File: src/rtl/mux_scan.sv
// Registered N-channel mux with direct-select and self-stepping scan modes.
// Define MUX_SCAN_CONTINUOUS_EN to make scan mode repeat until mode=0 at the wrap.
module mux_scan #(
    parameter int N_CH  = 8,
    parameter int WIDTH = 1,
    parameter int SEL_W = 3,
    parameter int DWELL = 4
) (
    input  logic                    clk,
    input  logic                    rst_n,
    input  logic [N_CH*WIDTH-1:0]   muxin,
    input  logic [SEL_W-1:0]        sel,
    input  logic                    mode,
    input  logic                    start,
    output logic [WIDTH-1:0]        out_data,
    output logic [SEL_W-1:0]        out_ch,
    output logic                    out_valid,
    input  logic                    out_ready,
    output logic                    busy,
    output logic                    sel_err
);

    // state     | meaning
    // S_IDLE    | direct streaming (mode=0) or waiting for start (mode=1)
    // S_DWELL   | settling on channel ch, cnt counts up to DWELL-1
    // S_PRESENT | channel ch sample held on the output until accepted
    typedef enum logic [1:0] {S_IDLE, S_DWELL, S_PRESENT} state_t;

    localparam logic [7:0]       CNT_LAST = 8'(DWELL - 1);
    localparam logic [SEL_W-1:0] CH_LAST  = SEL_W'(N_CH - 1);

    state_t             state, state_nx;
    logic [SEL_W-1:0]   ch, ch_nx;
    logic [7:0]         cnt, cnt_nx;
    logic [WIDTH-1:0]   data_nx;
    logic [SEL_W-1:0]   och_nx;
    logic               valid_nx, busy_nx, sel_err_nx;
    logic [WIDTH-1:0]   sel_data, ch_data;
    logic               sel_oob, slot_free, accept;

    assign slot_free = !out_valid || out_ready;
    assign accept    = out_valid && out_ready;
    assign sel_oob   = 32'(sel) >= N_CH;

    // Out-of-range selects fall through the loop and read as zero.
    always_comb begin
        sel_data = '0;
        ch_data  = '0;
        for (int k = 0; k < N_CH; k++) begin
            if (32'(sel) == k) sel_data = muxin[k*WIDTH +: WIDTH];
            if (32'(ch) == k)  ch_data  = muxin[k*WIDTH +: WIDTH];
        end
    end

    always_ff @(posedge clk or negedge rst_n) begin
        if (!rst_n) begin
            state     <= S_IDLE;
            ch        <= '0;
            cnt       <= '0;
            out_data  <= '0;
            out_ch    <= '0;
            out_valid <= 1'b0;
            busy      <= 1'b0;
            sel_err   <= 1'b0;
        end else begin
            state     <= state_nx;
            ch        <= ch_nx;
            cnt       <= cnt_nx;
            out_data  <= data_nx;
            out_ch    <= och_nx;
            out_valid <= valid_nx;
            busy      <= busy_nx;
            sel_err   <= sel_err_nx;
        end
    end

    always_comb begin
        state_nx   = state;
        ch_nx      = ch;
        cnt_nx     = cnt;
        data_nx    = out_data;
        och_nx     = out_ch;
        valid_nx   = out_valid && !out_ready;
        busy_nx    = busy;
        sel_err_nx = 1'b0;
        case (state)
            S_IDLE: begin
                if (!mode) begin
                    if (slot_free) begin
                        data_nx    = sel_data;
                        och_nx     = sel;
                        valid_nx   = 1'b1;
                        sel_err_nx = sel_oob;
                    end
                end else if (start) begin
                    state_nx = S_DWELL;
                    ch_nx    = '0;
                    cnt_nx   = '0;
                    busy_nx  = 1'b1;
                end
            end
            S_DWELL: begin
                // cnt saturates at the last value while a stale beat blocks the slot
                if (cnt == CNT_LAST) begin
                    if (slot_free) begin
                        data_nx  = ch_data;
                        och_nx   = ch;
                        valid_nx = 1'b1;
                        state_nx = S_PRESENT;
                    end
                end else begin
                    cnt_nx = cnt + 8'd1;
                end
            end
            S_PRESENT: begin
                if (accept) begin
                    if (ch != CH_LAST) begin
                        ch_nx    = ch + 1'b1;
                        cnt_nx   = '0;
                        state_nx = S_DWELL;
                    end else begin
`ifdef MUX_SCAN_CONTINUOUS_EN
                        if (mode) begin
                            ch_nx    = '0;
                            cnt_nx   = '0;
                            state_nx = S_DWELL;
                        end else begin
                            state_nx = S_IDLE;
                            busy_nx  = 1'b0;
                        end
`else
                        state_nx = S_IDLE;
                        busy_nx  = 1'b0;
`endif
                    end
                end
            end
            default: state_nx = S_IDLE;
        endcase
    end

endmodule

File: config.mk
export PLATFORM = asap7
export DESIGN_NAME = mux_scan
export DESIGN_NICKNAME = d
export VERILOG_FILES = /design/src/rtl/mux_scan.sv
export SDC_FILE = /design/constraint.sdc
export NUM_CORES = 1
export LEC_CHECK = 0
export BUFFER_PORTS_ARGS = -buffer_cell BUFx2_ASAP7_75t_R
export CAP_MARGIN = 20
export CELL_PAD_IN_SITES_DETAIL_PLACEMENT = 2
export CELL_PAD_IN_SITES_GLOBAL_PLACEMENT = 2
export CORE_MARGIN = 1
export CORE_UTILIZATION = 37
export CORNER = TC
export CTS_CLUSTER_DIAMETER = 20
export CTS_CLUSTER_SIZE = 20
export DETAILED_ROUTE_END_ITERATION = 8
export PLACE_DENSITY_LB_ADDON = 0.08
export SYNTH_ARGS = -nofsm -noshare
export SYNTH_HDL_FRONTEND = slang
export SYNTH_SLANG_ARGS = --single-unit
export TNS_END_PERCENT = 10
File: constraint.sdc
# times in ps, capacitances in fF
create_clock -name clk -period 283 [get_ports clk]
set_clock_uncertainty 10 [all_clocks]
set_input_delay 42.45 -clock clk [delete_from_list [all_inputs] [get_ports clk]]
set_output_delay 42.45 -clock clk [all_outputs]
set_load 0.5 [all_outputs]
==> results.md, run 1 <==
- Routability-driven placement congestion ratio: 0.5246
- GRT overflow: 0
- Routed length on M4: 25 um
- Synth Cell Area: 19.76 sq um
- Core footprint: 50.80 sq um
- Place WS: 7.876 ps
- Count leader, synth: INVx1
- CP Capture Type: flop
- Longest Clk Path Bufs: 2
- DIE WIDTH: 9.307 um
- Setup Viol. Count Final: 0
- Fin util: 47.90%
- Final worst setup slack: 12.05 ps
- Slew HR: 73.39%
- CTS H-Tree Depth: 1
- Fraction of layout cells with a size suffix above 1: 39.90%
- Unique masters post-synth: 34
- Port bufs: 21
- First-pass GRT wire length: 702 um
- Combinational power share: 61.0%
- Sw frac: 41.65%
- Multi-input gate area: 10.59 sq um
- Synth top area share: 36.46%
- Placed cell areas: 23.79 sq um
- Final TNS setup: 0 ps
- Die Y: 9.307 um
- Starting Density: 38.89%
- Top cell type by total area after synthesis: DFFASRHQNx1
- Die area: 86.62 sq um
- Lkg Pwr: 17.61 nW
- # fillers: 392
- Clk root buf: BUFx2
- Pin count of the biggest net entering global routing: 20
- N_diodes: 0
- M2 WL: 198 um
- Routed vias: 1507
- Vias in the first global route: 1462
- Crit path max fanout: 5
- Worst-Margin Slew: 85.14 ps
- Iteration-0 DRC Markers: 20
- YS warnings: 1
- WL M3: 209 um
- CP startpoint kind: flop
- Cells after synthesis: 154
- Global Route Usage Sum: 6.391%
- Power Total: 0.4673 mW
- Int Pwr: 0.2727 mW
- Hold Path Class: input pin to asynchronous set/reset pin
- Max-slew violations: 0
- Routed WL: 442 um
- Arrival time worst endpoint: 293 ps
- Outcome: finished clean
- CTS sink cnt: 19
- WL per Instance: 1.733 um
- Sequential Area: 7.203 sq um
- RSZ-0062 raised after global routing: no
- Post-route cell area: 24.33 sq um
- Synth Area per Inst: 0.1283 sq um
- Ys async rst share: 100.0%
- Final hold viol count: 0
- Synth top cells by count: INVx1, DFFASRHQNx1, AND2x2, AO21x1, OA211x2
- Max-cap violations: 0
- Detailed Place HPWL: 371.7 um
- Clk pwr share: 8.3%
- Final period util: 95.74%
- Final Net Count: 220
- Critical Path RT: 305 ps
- Floorplan row count: 26
- Power per Cell Area: 19200 nW/um^2
- DR DRC count: 0
- I/O pins: 23
- Crit path time final: 270.9 ps
- Antenna Nets Post-Route: 0
- Drt via density: 5.910
- Peak Freq: 3.691 GHz
- Worst-path clk slew: 34 ps
- CTS tree: done
- Crit path kind: flop to flop
- Pre-Repair DR Iteration Count: 3
- Post-CTS Resized: 0
- NetSw: 0.1946 mW
- Layout area overhead: 23.17%
- Seq pwr share: 30.6%
- Flop-to-flop setup slack: 12 ps
- VDD IR-drop max: 4.038 mV
- Most used DFF post-synth: DFFASRHQNx1
- CTS Buf Count: 3
- Clock Latency Late Sink: 46 ps
- Synth top area cells: DFFASRHQNx1, OA211x2, AND2x2
- Sequential area share after synthesis: 36.46%
- Register bit total from synthesis: 19
layer usage:
metal / global-route usage, % / share of wire (%) / vias to the layer above
M1: - / - / 600
M2: 15.64 / 45 / 851
M3: 12.16 / 47 / 49
M4: 1.547 / 5.7 / 7
M5: 1.762 / 2.0 / 0
M6: 0 / 0 / 0
M7: 0 / 0 / -
flip-flops by register name (all words and copies together), names as in the netlist:
signal / cells
busy: 1
ch: 3
cnt: 8
out_ch: 3
out_data: 1
out_valid: 1
state: 2
worst max-delay path, cell delays in order, from the launching register on:
cell         delay, ps
DFFASRHQNx1         82
BUFx3               31
OR5x1               50
OR4x1               47
XNOR2x1             24
NOR2x1              12
cells by family after synthesis:
logic type	after synthesis	synth area share, %
AND/OR/NAND/NOR	59	27.82
AO/OA/AOI/OAI	40	24.06
buffers and inverters	32	9.520
flip-flops	19	36.46
XOR/XNOR	2	1.697
other	2	0.4428
area by class of cell:
cell class                      count  share of cell area, %
Multi-Input combinational cell    101                  43.50
Clock buffer                        4                  1.198
Tie cell                           20                  3.595
Inverter                           23                  4.254
Sequential cell                    19                  29.60
Tap cell                           52                  6.231
Timing Repair Buffer               36                  11.62
power groups by stage:
stage / sequential [mW] / combinational (mW) / clock, mW
after floorplan: 0.139 / 0.231 / 0
after global placement: 0.146 / 0.275 / 0
after detailed placement: 0.147 / 0.278 / 0
after CTS: 0.145 / 0.280 / 0.0399
after global routing: 0.145 / 0.301 / 0.0422
final: 0.143 / 0.285 / 0.0389
layout by cell type (no fill, tap or decap), drive strengths merged:
cell type,Yosys,routed
AND4,3,3
XOR2,1,1
AOI21,4,4
AOI211,2,2
AND3,10,10
BUF,9,40
NOR2,7,7
XNOR2,1,1
INV,23,23
OR2,5,5
OAI21,5,5
TIEHI,1,19
OA21,4,4
OR4,5,5
OA211,10,10
OR3,5,5
AO221,1,1
DFFASRHQN,19,19
AO31,2,2
OR5,2,2
AO21,10,10
AOI22,1,1
AO33,1,1
AND2,13,13
TIELO,1,1
NAND2,9,9
worst paths after layout:
check / endpoint / cells past startpoint / start
max: cnt[7] / 5 / cnt[0]
min: cnt[6] / 2 / rst_n
max reg2reg: cnt[7] / 5 / cnt[0]
min reg2reg: out_ch[0] / 1 / out_ch[0]
max in group asynchronous: ch[1] / 2 / rst_n
min in group clk: out_valid / 3 / out_ready
timing repair:
item | in CTS | in global routing
endpoints found under the setup margin | 0 | 1
setup buffers | 0 | 2
endpoints found under the hold margin | 19 | 0
hold buffers | 1 | 0
metrics by stage:
step | hold slack (ps) | instances
after floorplan | 11.29 | 172
after global placement | 47.11 | 248
after detailed placement | 48.11 | 248
after CTS | 7.430 | 253
after global routing | 4.826 | 255
final | 5.676 | 255
Note: power is estimated with default switching activity, not from simulation.
==> inputs of run 2 (changes only) <==
--- a/config.mk
+++ b/config.mk
@@ -10,12 +10,13 @@
 export CELL_PAD_IN_SITES_DETAIL_PLACEMENT = 2
 export CELL_PAD_IN_SITES_GLOBAL_PLACEMENT = 2
 export CORE_MARGIN = 1
-export CORE_UTILIZATION = 37
+export CORE_UTILIZATION = 40
 export CORNER = TC
 export CTS_CLUSTER_DIAMETER = 20
 export CTS_CLUSTER_SIZE = 20
 export DETAILED_ROUTE_END_ITERATION = 8
 export PLACE_DENSITY_LB_ADDON = 0.08
+export REMOVE_ABC_BUFFERS = 1
 export SYNTH_ARGS = -nofsm -noshare
 export SYNTH_HDL_FRONTEND = slang
 export SYNTH_SLANG_ARGS = --single-unit
==> constraint.sdc (replaced) <==
# times in ps, capacitances in fF
create_clock -name clk -period 318 [get_ports clk]
set_clock_uncertainty 10 [all_clocks]
set_input_delay 47.7 -clock clk [delete_from_list [all_inputs] [get_ports clk]]
set_output_delay 47.7 -clock clk [all_outputs]
set_load 0.5 [all_outputs]
==> run 2 against run 1 <==
  * Die area shrank 5.9%
  * Combinational power shrank 14%
  * Worst hold slack gained 0.73 ps
  * Sequential share of layout area grew 0.71 points
  * Sequential cell count is the same
  * Global-route usage grew 0.81 points
  * First-iteration DRC count grew 60%
  * Critical path depth is the same
  * Sequential power shrank 10%
  * Count of clock-buffer cells in the layout shrank 1
  * Via count is the same
==> results.md, run 2 (synthesis results as in run 1) <==
- Starting Density: 42.02%
- Hold Path Class: input pin to asynchronous set/reset pin
- Routed vias: 1507
- Cts hold-fix bufs: 1
- Drt via density: 6.101
- Global Route Usage Sum: 7.206%
- Worst-path cell chain: NOR2x1 -> AND3x2 -> OR5x2 -> XOR2x2 -> AND2x2
- Max-cap violations: 0
- Setup crit start: cnt[0]
- Antenna Nets Post-Route: 0
- Outcome: finished clean
- Port bufs: 21
- Largest regs: cnt x8, ch x3, out_ch x3
- Pre-Repair DR Iteration Count: 2
- Longest Clk Path Bufs: 2
- Vias in the first global route: 1574
- N_diodes: 0
- Crit path kind: flop to flop
- Die Y: 9.027 um
- Routed length on M4: 23 um
- Detailed Place HPWL: 358.1 um
- CP startpoint kind: flop
- Peak Freq: 3.382 GHz
- Post-CTS Resized: 0
- Final TNS setup: 0 ps
- Post-route cell area: 23.77 sq um
- CP Capture Type: flop
- WL M3: 219 um
- Core footprint: 47.02 sq um
- DR DRC count: 0
- Largest Register: cnt
- DIE WIDTH: 9.027 um
- Place WS: 31.05 ps
- Commonest cells after routing, fill and taps aside: BUFx2, INVx1, DFFASRHQNx1, TIEHIx1, AND2x2
- Floorplan row count: 25
- Worst-path clk slew: 39 ps
- Crit path max fanout: 7
- CTS Buf Count: 3
- VDD IR-drop max: 2.845 mV
- CTS sink cnt: 19
- Setup Viol. Count Final: 0
- Hold_ws: 6.410 ps
- Clk root buf: BUFx2
- Clock Latency Late Sink: 49 ps
- Fin cells: 247
- Critical Path RT: 345 ps
- M2 WL: 193 um
- Max reg flops: 8
- Worst-Margin Slew: 89.53 ps
- Lkg Pwr: 16.66 nW
- Fin util: 50.54%
- R2R depth: 5
- Layout area overhead: 20.29%
- GRT overflow: 0
- I/O pins: 23
- Final Net Count: 214
- Most common cell after layout, fill and taps aside: BUFx2
- Placed cells: 242
- WL per Instance: 1.810 um
- Crit path time final: 295.7 ps
- R2R Path Start: cnt[0]
- Final period util: 92.99%
- Max stage delay on crit path: 89 ps
- Final worst setup slack: 22.29 ps
- Slew HR: 72.02%
- Fraction of layout cells with a size suffix above 1: 38.07%
- Pin count of the biggest net entering global routing: 20
- Die area: 81.49 sq um
- First-pass GRT wire length: 726 um
- Max-slew violations: 0
- Placed cell areas: 23.39 sq um
- CTS H-Tree Depth: 1
- Routability-driven placement congestion ratio: 0.5424
- Power per Cell Area: 17170 nW/um^2
- Slowest-stage cell, CP: DFFASRHQNx1
- Arrival time worst endpoint: 322 ps
- Routed WL: 447 um
- RSZ-0062 raised after global routing: no
- Iteration-0 DRC Markers: 32
- Post-CTS Setup Bufs: 0
- Power Total: 0.4080 mW
- CTS tree: done
- Final hold viol count: 0
run 2: report_power, final:
group | switching, mW | total (mW) | internal (mW)
clock network | 0.0248 | 0.0362 | 0.0113
registers | 0.0268 | 0.128 | 0.101
logic | 0.123 | 0.244 | 0.121
total | 0.174 | 0.408 | 0.233
run 2: worst max-delay path: cells and delay by family, from the launching register on:
family / cells / cell delay, ps
AND/OR/NAND/NOR: 4 / 147
flip-flops: 1 / 89
XOR/XNOR: 1 / 37
run 2: final timing paths:
path | endpoint | slack [ps]
worst max-delay path | cnt[3] | 22
worst max register to register | cnt[3] | 22
worst min register to register | out_ch[2] | 46
min in group clk | out_valid | 28
max in group asynchronous | state[1] | 263
worst min-delay path | cnt[5] | 6
run 2: area by class of cell:
cell class / instances / area, sq um
multi-input cells: 101 / 10.59
clock buffers: 3 / 0.2187
flip-flops and latches: 19 / 7.203
inverters: 23 / 1.035
clock inverters: 1 / 0.08748
repair buffers: 30 / 2.304
tie cells: 20 / 0.8748
well taps: 50 / 1.458
fillers: 358 / 23.26
run 2: routing by layer:
metal | part of all wire [%] | GRT usage (%) | up-vias
M3 | 49 | 15.01 | 48
M7 | 0 | 0 | -
M4 | 5.1 | 1.823 | 14
M2 | 43 | 16.16 | 857
M6 | 0 | 0 | 0
M1 | - | - | 588
M5 | 2.2 | 1.854 | 0
==> inputs of run 3 (changes only) <==
--- a/config.mk
+++ b/config.mk
@@ -7,10 +7,10 @@
 export LEC_CHECK = 0
 export BUFFER_PORTS_ARGS = -buffer_cell BUFx2_ASAP7_75t_R
 export CAP_MARGIN = 20
-export CELL_PAD_IN_SITES_DETAIL_PLACEMENT = 2
-export CELL_PAD_IN_SITES_GLOBAL_PLACEMENT = 2
+export CELL_PAD_IN_SITES_DETAIL_PLACEMENT = 0
+export CELL_PAD_IN_SITES_GLOBAL_PLACEMENT = 1
 export CORE_MARGIN = 1
-export CORE_UTILIZATION = 40
+export CORE_UTILIZATION = 48
 export CORNER = TC
 export CTS_CLUSTER_DIAMETER = 20
 export CTS_CLUSTER_SIZE = 20
==> run 3 against run 2 <==
  * Maximum frequency rose by 2.1%
  * Critical endpoint unchanged
  * Highest routed layer unchanged
  * First-iteration DRC count rose by 120%
  * Die area fell by 13%
  * Clock power rose by 26%
  * Combinational power fell by 4%
==> results.md, run 3 (synthesis results as in run 1) <==
- Routed length on M4: 33 um
- Starting Density: 49.93%
- GRT overflow: 0
- Pin count of the biggest net entering global routing: 20
- CTS tree: done
- Pre-Repair DR Iteration Count: 2
- Fraction of layout cells with a size suffix above 1: 37.76%
- Max-cap violations: 0
- Clock Latency Late Sink: 47 ps
- Slew HR: 72.30%
- Vias in the first global route: 1395
- Setup Viol. Count Final: 0
- Layout area overhead: 19.85%
- VDD IR-drop max: 5.268 mV
- Sw frac: 40.72%
- Hold Path Class: input pin to asynchronous set/reset pin
- Fin cells: 242
- Crit path kind: flop to flop
- Die area: 70.81 sq um
- Longest Clk Path Bufs: 2
- Detailed Place HPWL: 287 um
- Final hold viol count: 0
- CP startpoint kind: flop
- Max reg flops: 8
- Final worst setup slack: 28.31 ps
- Place WS: 35.07 ps
- Routed WL: 362 um
- Final Net Count: 213
- Worst-Margin Slew: 88.65 ps
- Drt via density: 6.029
- I/O pins: 23
- Final TNS setup: 0 ps
- WL M3: 155 um
- Int Pwr: 0.2433 mW
- Crit path max fanout: 7
- Top Metal Used: M5
- Max-slew violations: 0
- Critical Path RT: 343 ps
- DR DRC count: 0
- # fillers: 235
- DIE WIDTH: 8.415 um
- RSZ-0062 raised after global routing: no
- Combinational power share: 57.2%
- Power per Cell Area: 17330 nW/um^2
- Global Route Usage Sum: 6.833%
- NetSw: 0.1671 mW
- Flop-to-flop setup slack: 28 ps
- Setup crit start: cnt[0]
- Placed cells: 237
- CTS H-Tree Depth: 1
- Arrival time worst endpoint: 315 ps
- Clk pwr share: 11.1%
- Iteration-0 DRC Markers: 69
- CP Capture Type: flop
- Outcome: finished clean
- Floorplan row count: 23
- Worst-path clk slew: 35 ps
- M2 WL: 157 um
- Routability-driven placement congestion ratio: 0.5055
- WL per Instance: 1.496 um
- Seq pwr share: 31.7%
- Crit path time final: 289.7 ps
- Most common cell after layout, fill and taps aside: BUFx2
- CTS sink cnt: 19
- Commonest cells after routing, fill and taps aside: BUFx2, INVx1, DFFASRHQNx1, TIEHIx1, AND2x2
- Port bufs: 21
- Lkg Pwr: 16.70 nW
- Die Y: 8.415 um
- Routed vias: 1459
- Clk root buf: BUFx2
- Antenna Nets Post-Route: 0
- Largest regs: cnt x8, ch x3, out_ch x3
- Final period util: 91.10%
- Largest Register: cnt
- First-pass GRT wire length: 616 um
- Post-CTS Resized: 0
- Peak Freq: 3.452 GHz
- CTS Buf Count: 3
- R2R Path Start: cnt[0]
- Core footprint: 39.57 sq um
- N_diodes: 0
==> run 3: changes by cell type in the layout (fill, tap and decap cells not counted), sizes merged <==
cell,before,now
INV,24,23
==> run 3: metal layers <==
metal / vias up / GRT usage (%)
M1: 587 / -
M2: 784 / 17.41
M3: 73 / 11.86
M4: 15 / 2.221
M5: 0 / 2.268
M6: 0 / 0
M7: - / 0
==> run 3: final cells by class <==
class	count	area, sq um	share of cell area, %
timing repair buffer	29	2.216	9.360
tie	20	0.8748	3.695
multi-input combinational	101	10.59	44.70
tap	46	1.341	5.665
sequential	19	7.203	30.42
clock buffer	4	0.4228	1.786
inverter	23	1.035	4.372
==> run 3: final timing paths <==
check / end / depth (start not counted)
worst max-delay path: cnt[3] / 5
worst max register to register: cnt[3] / 5
worst min-delay path: cnt[4] / 2
worst min register to register: out_ch[1] / 1
max in group asynchronous: ch[2] / 2
min in group clk: out_valid / 3
==> run 3: repair_timing <==
item / in CTS / in global routing
endpoints found under the hold margin: 19 / 0
hold buffers: 1 / 0
setup buffers: 0 / 0
==> run 3: metrics by stage <==
stage          instance area [sq um]  hold slack, ps  util [%]  total power [mW]
5_1_grt                        23.68           9.287     59.84            0.4277
3_3_place_gp                   23.18           48.41     58.59            0.3643
4_1_cts                        23.68           8.778     59.84            0.4125
3_5_place_dp                   23.18           49.30     58.59            0.3671
2_1_floorplan                  19.70           16.54         -            0.3096
6_report                       23.68           9.735     59.84            0.4104
==> run 3: worst max-delay path, cell delays in order (launching register included) <==
cell,delay (ps)
DFFASRHQNx1,88
NOR2x1,33
AND3x2,31
OR5x2,59
XOR2x2,36
AND2x2,19
==> run 3: power groups by stage <==
stage / combinational (mW) / clock, mW / sequential (mW)
6_report: 0.235 / 0.0455 / 0.130
3_5_place_dp: 0.235 / 0 / 0.132
3_3_place_gp: 0.233 / 0 / 0.131
4_1_cts: 0.236 / 0.0468 / 0.130
2_1_floorplan: 0.173 / 0 / 0.137
5_1_grt: 0.247 / 0.0483 / 0.132
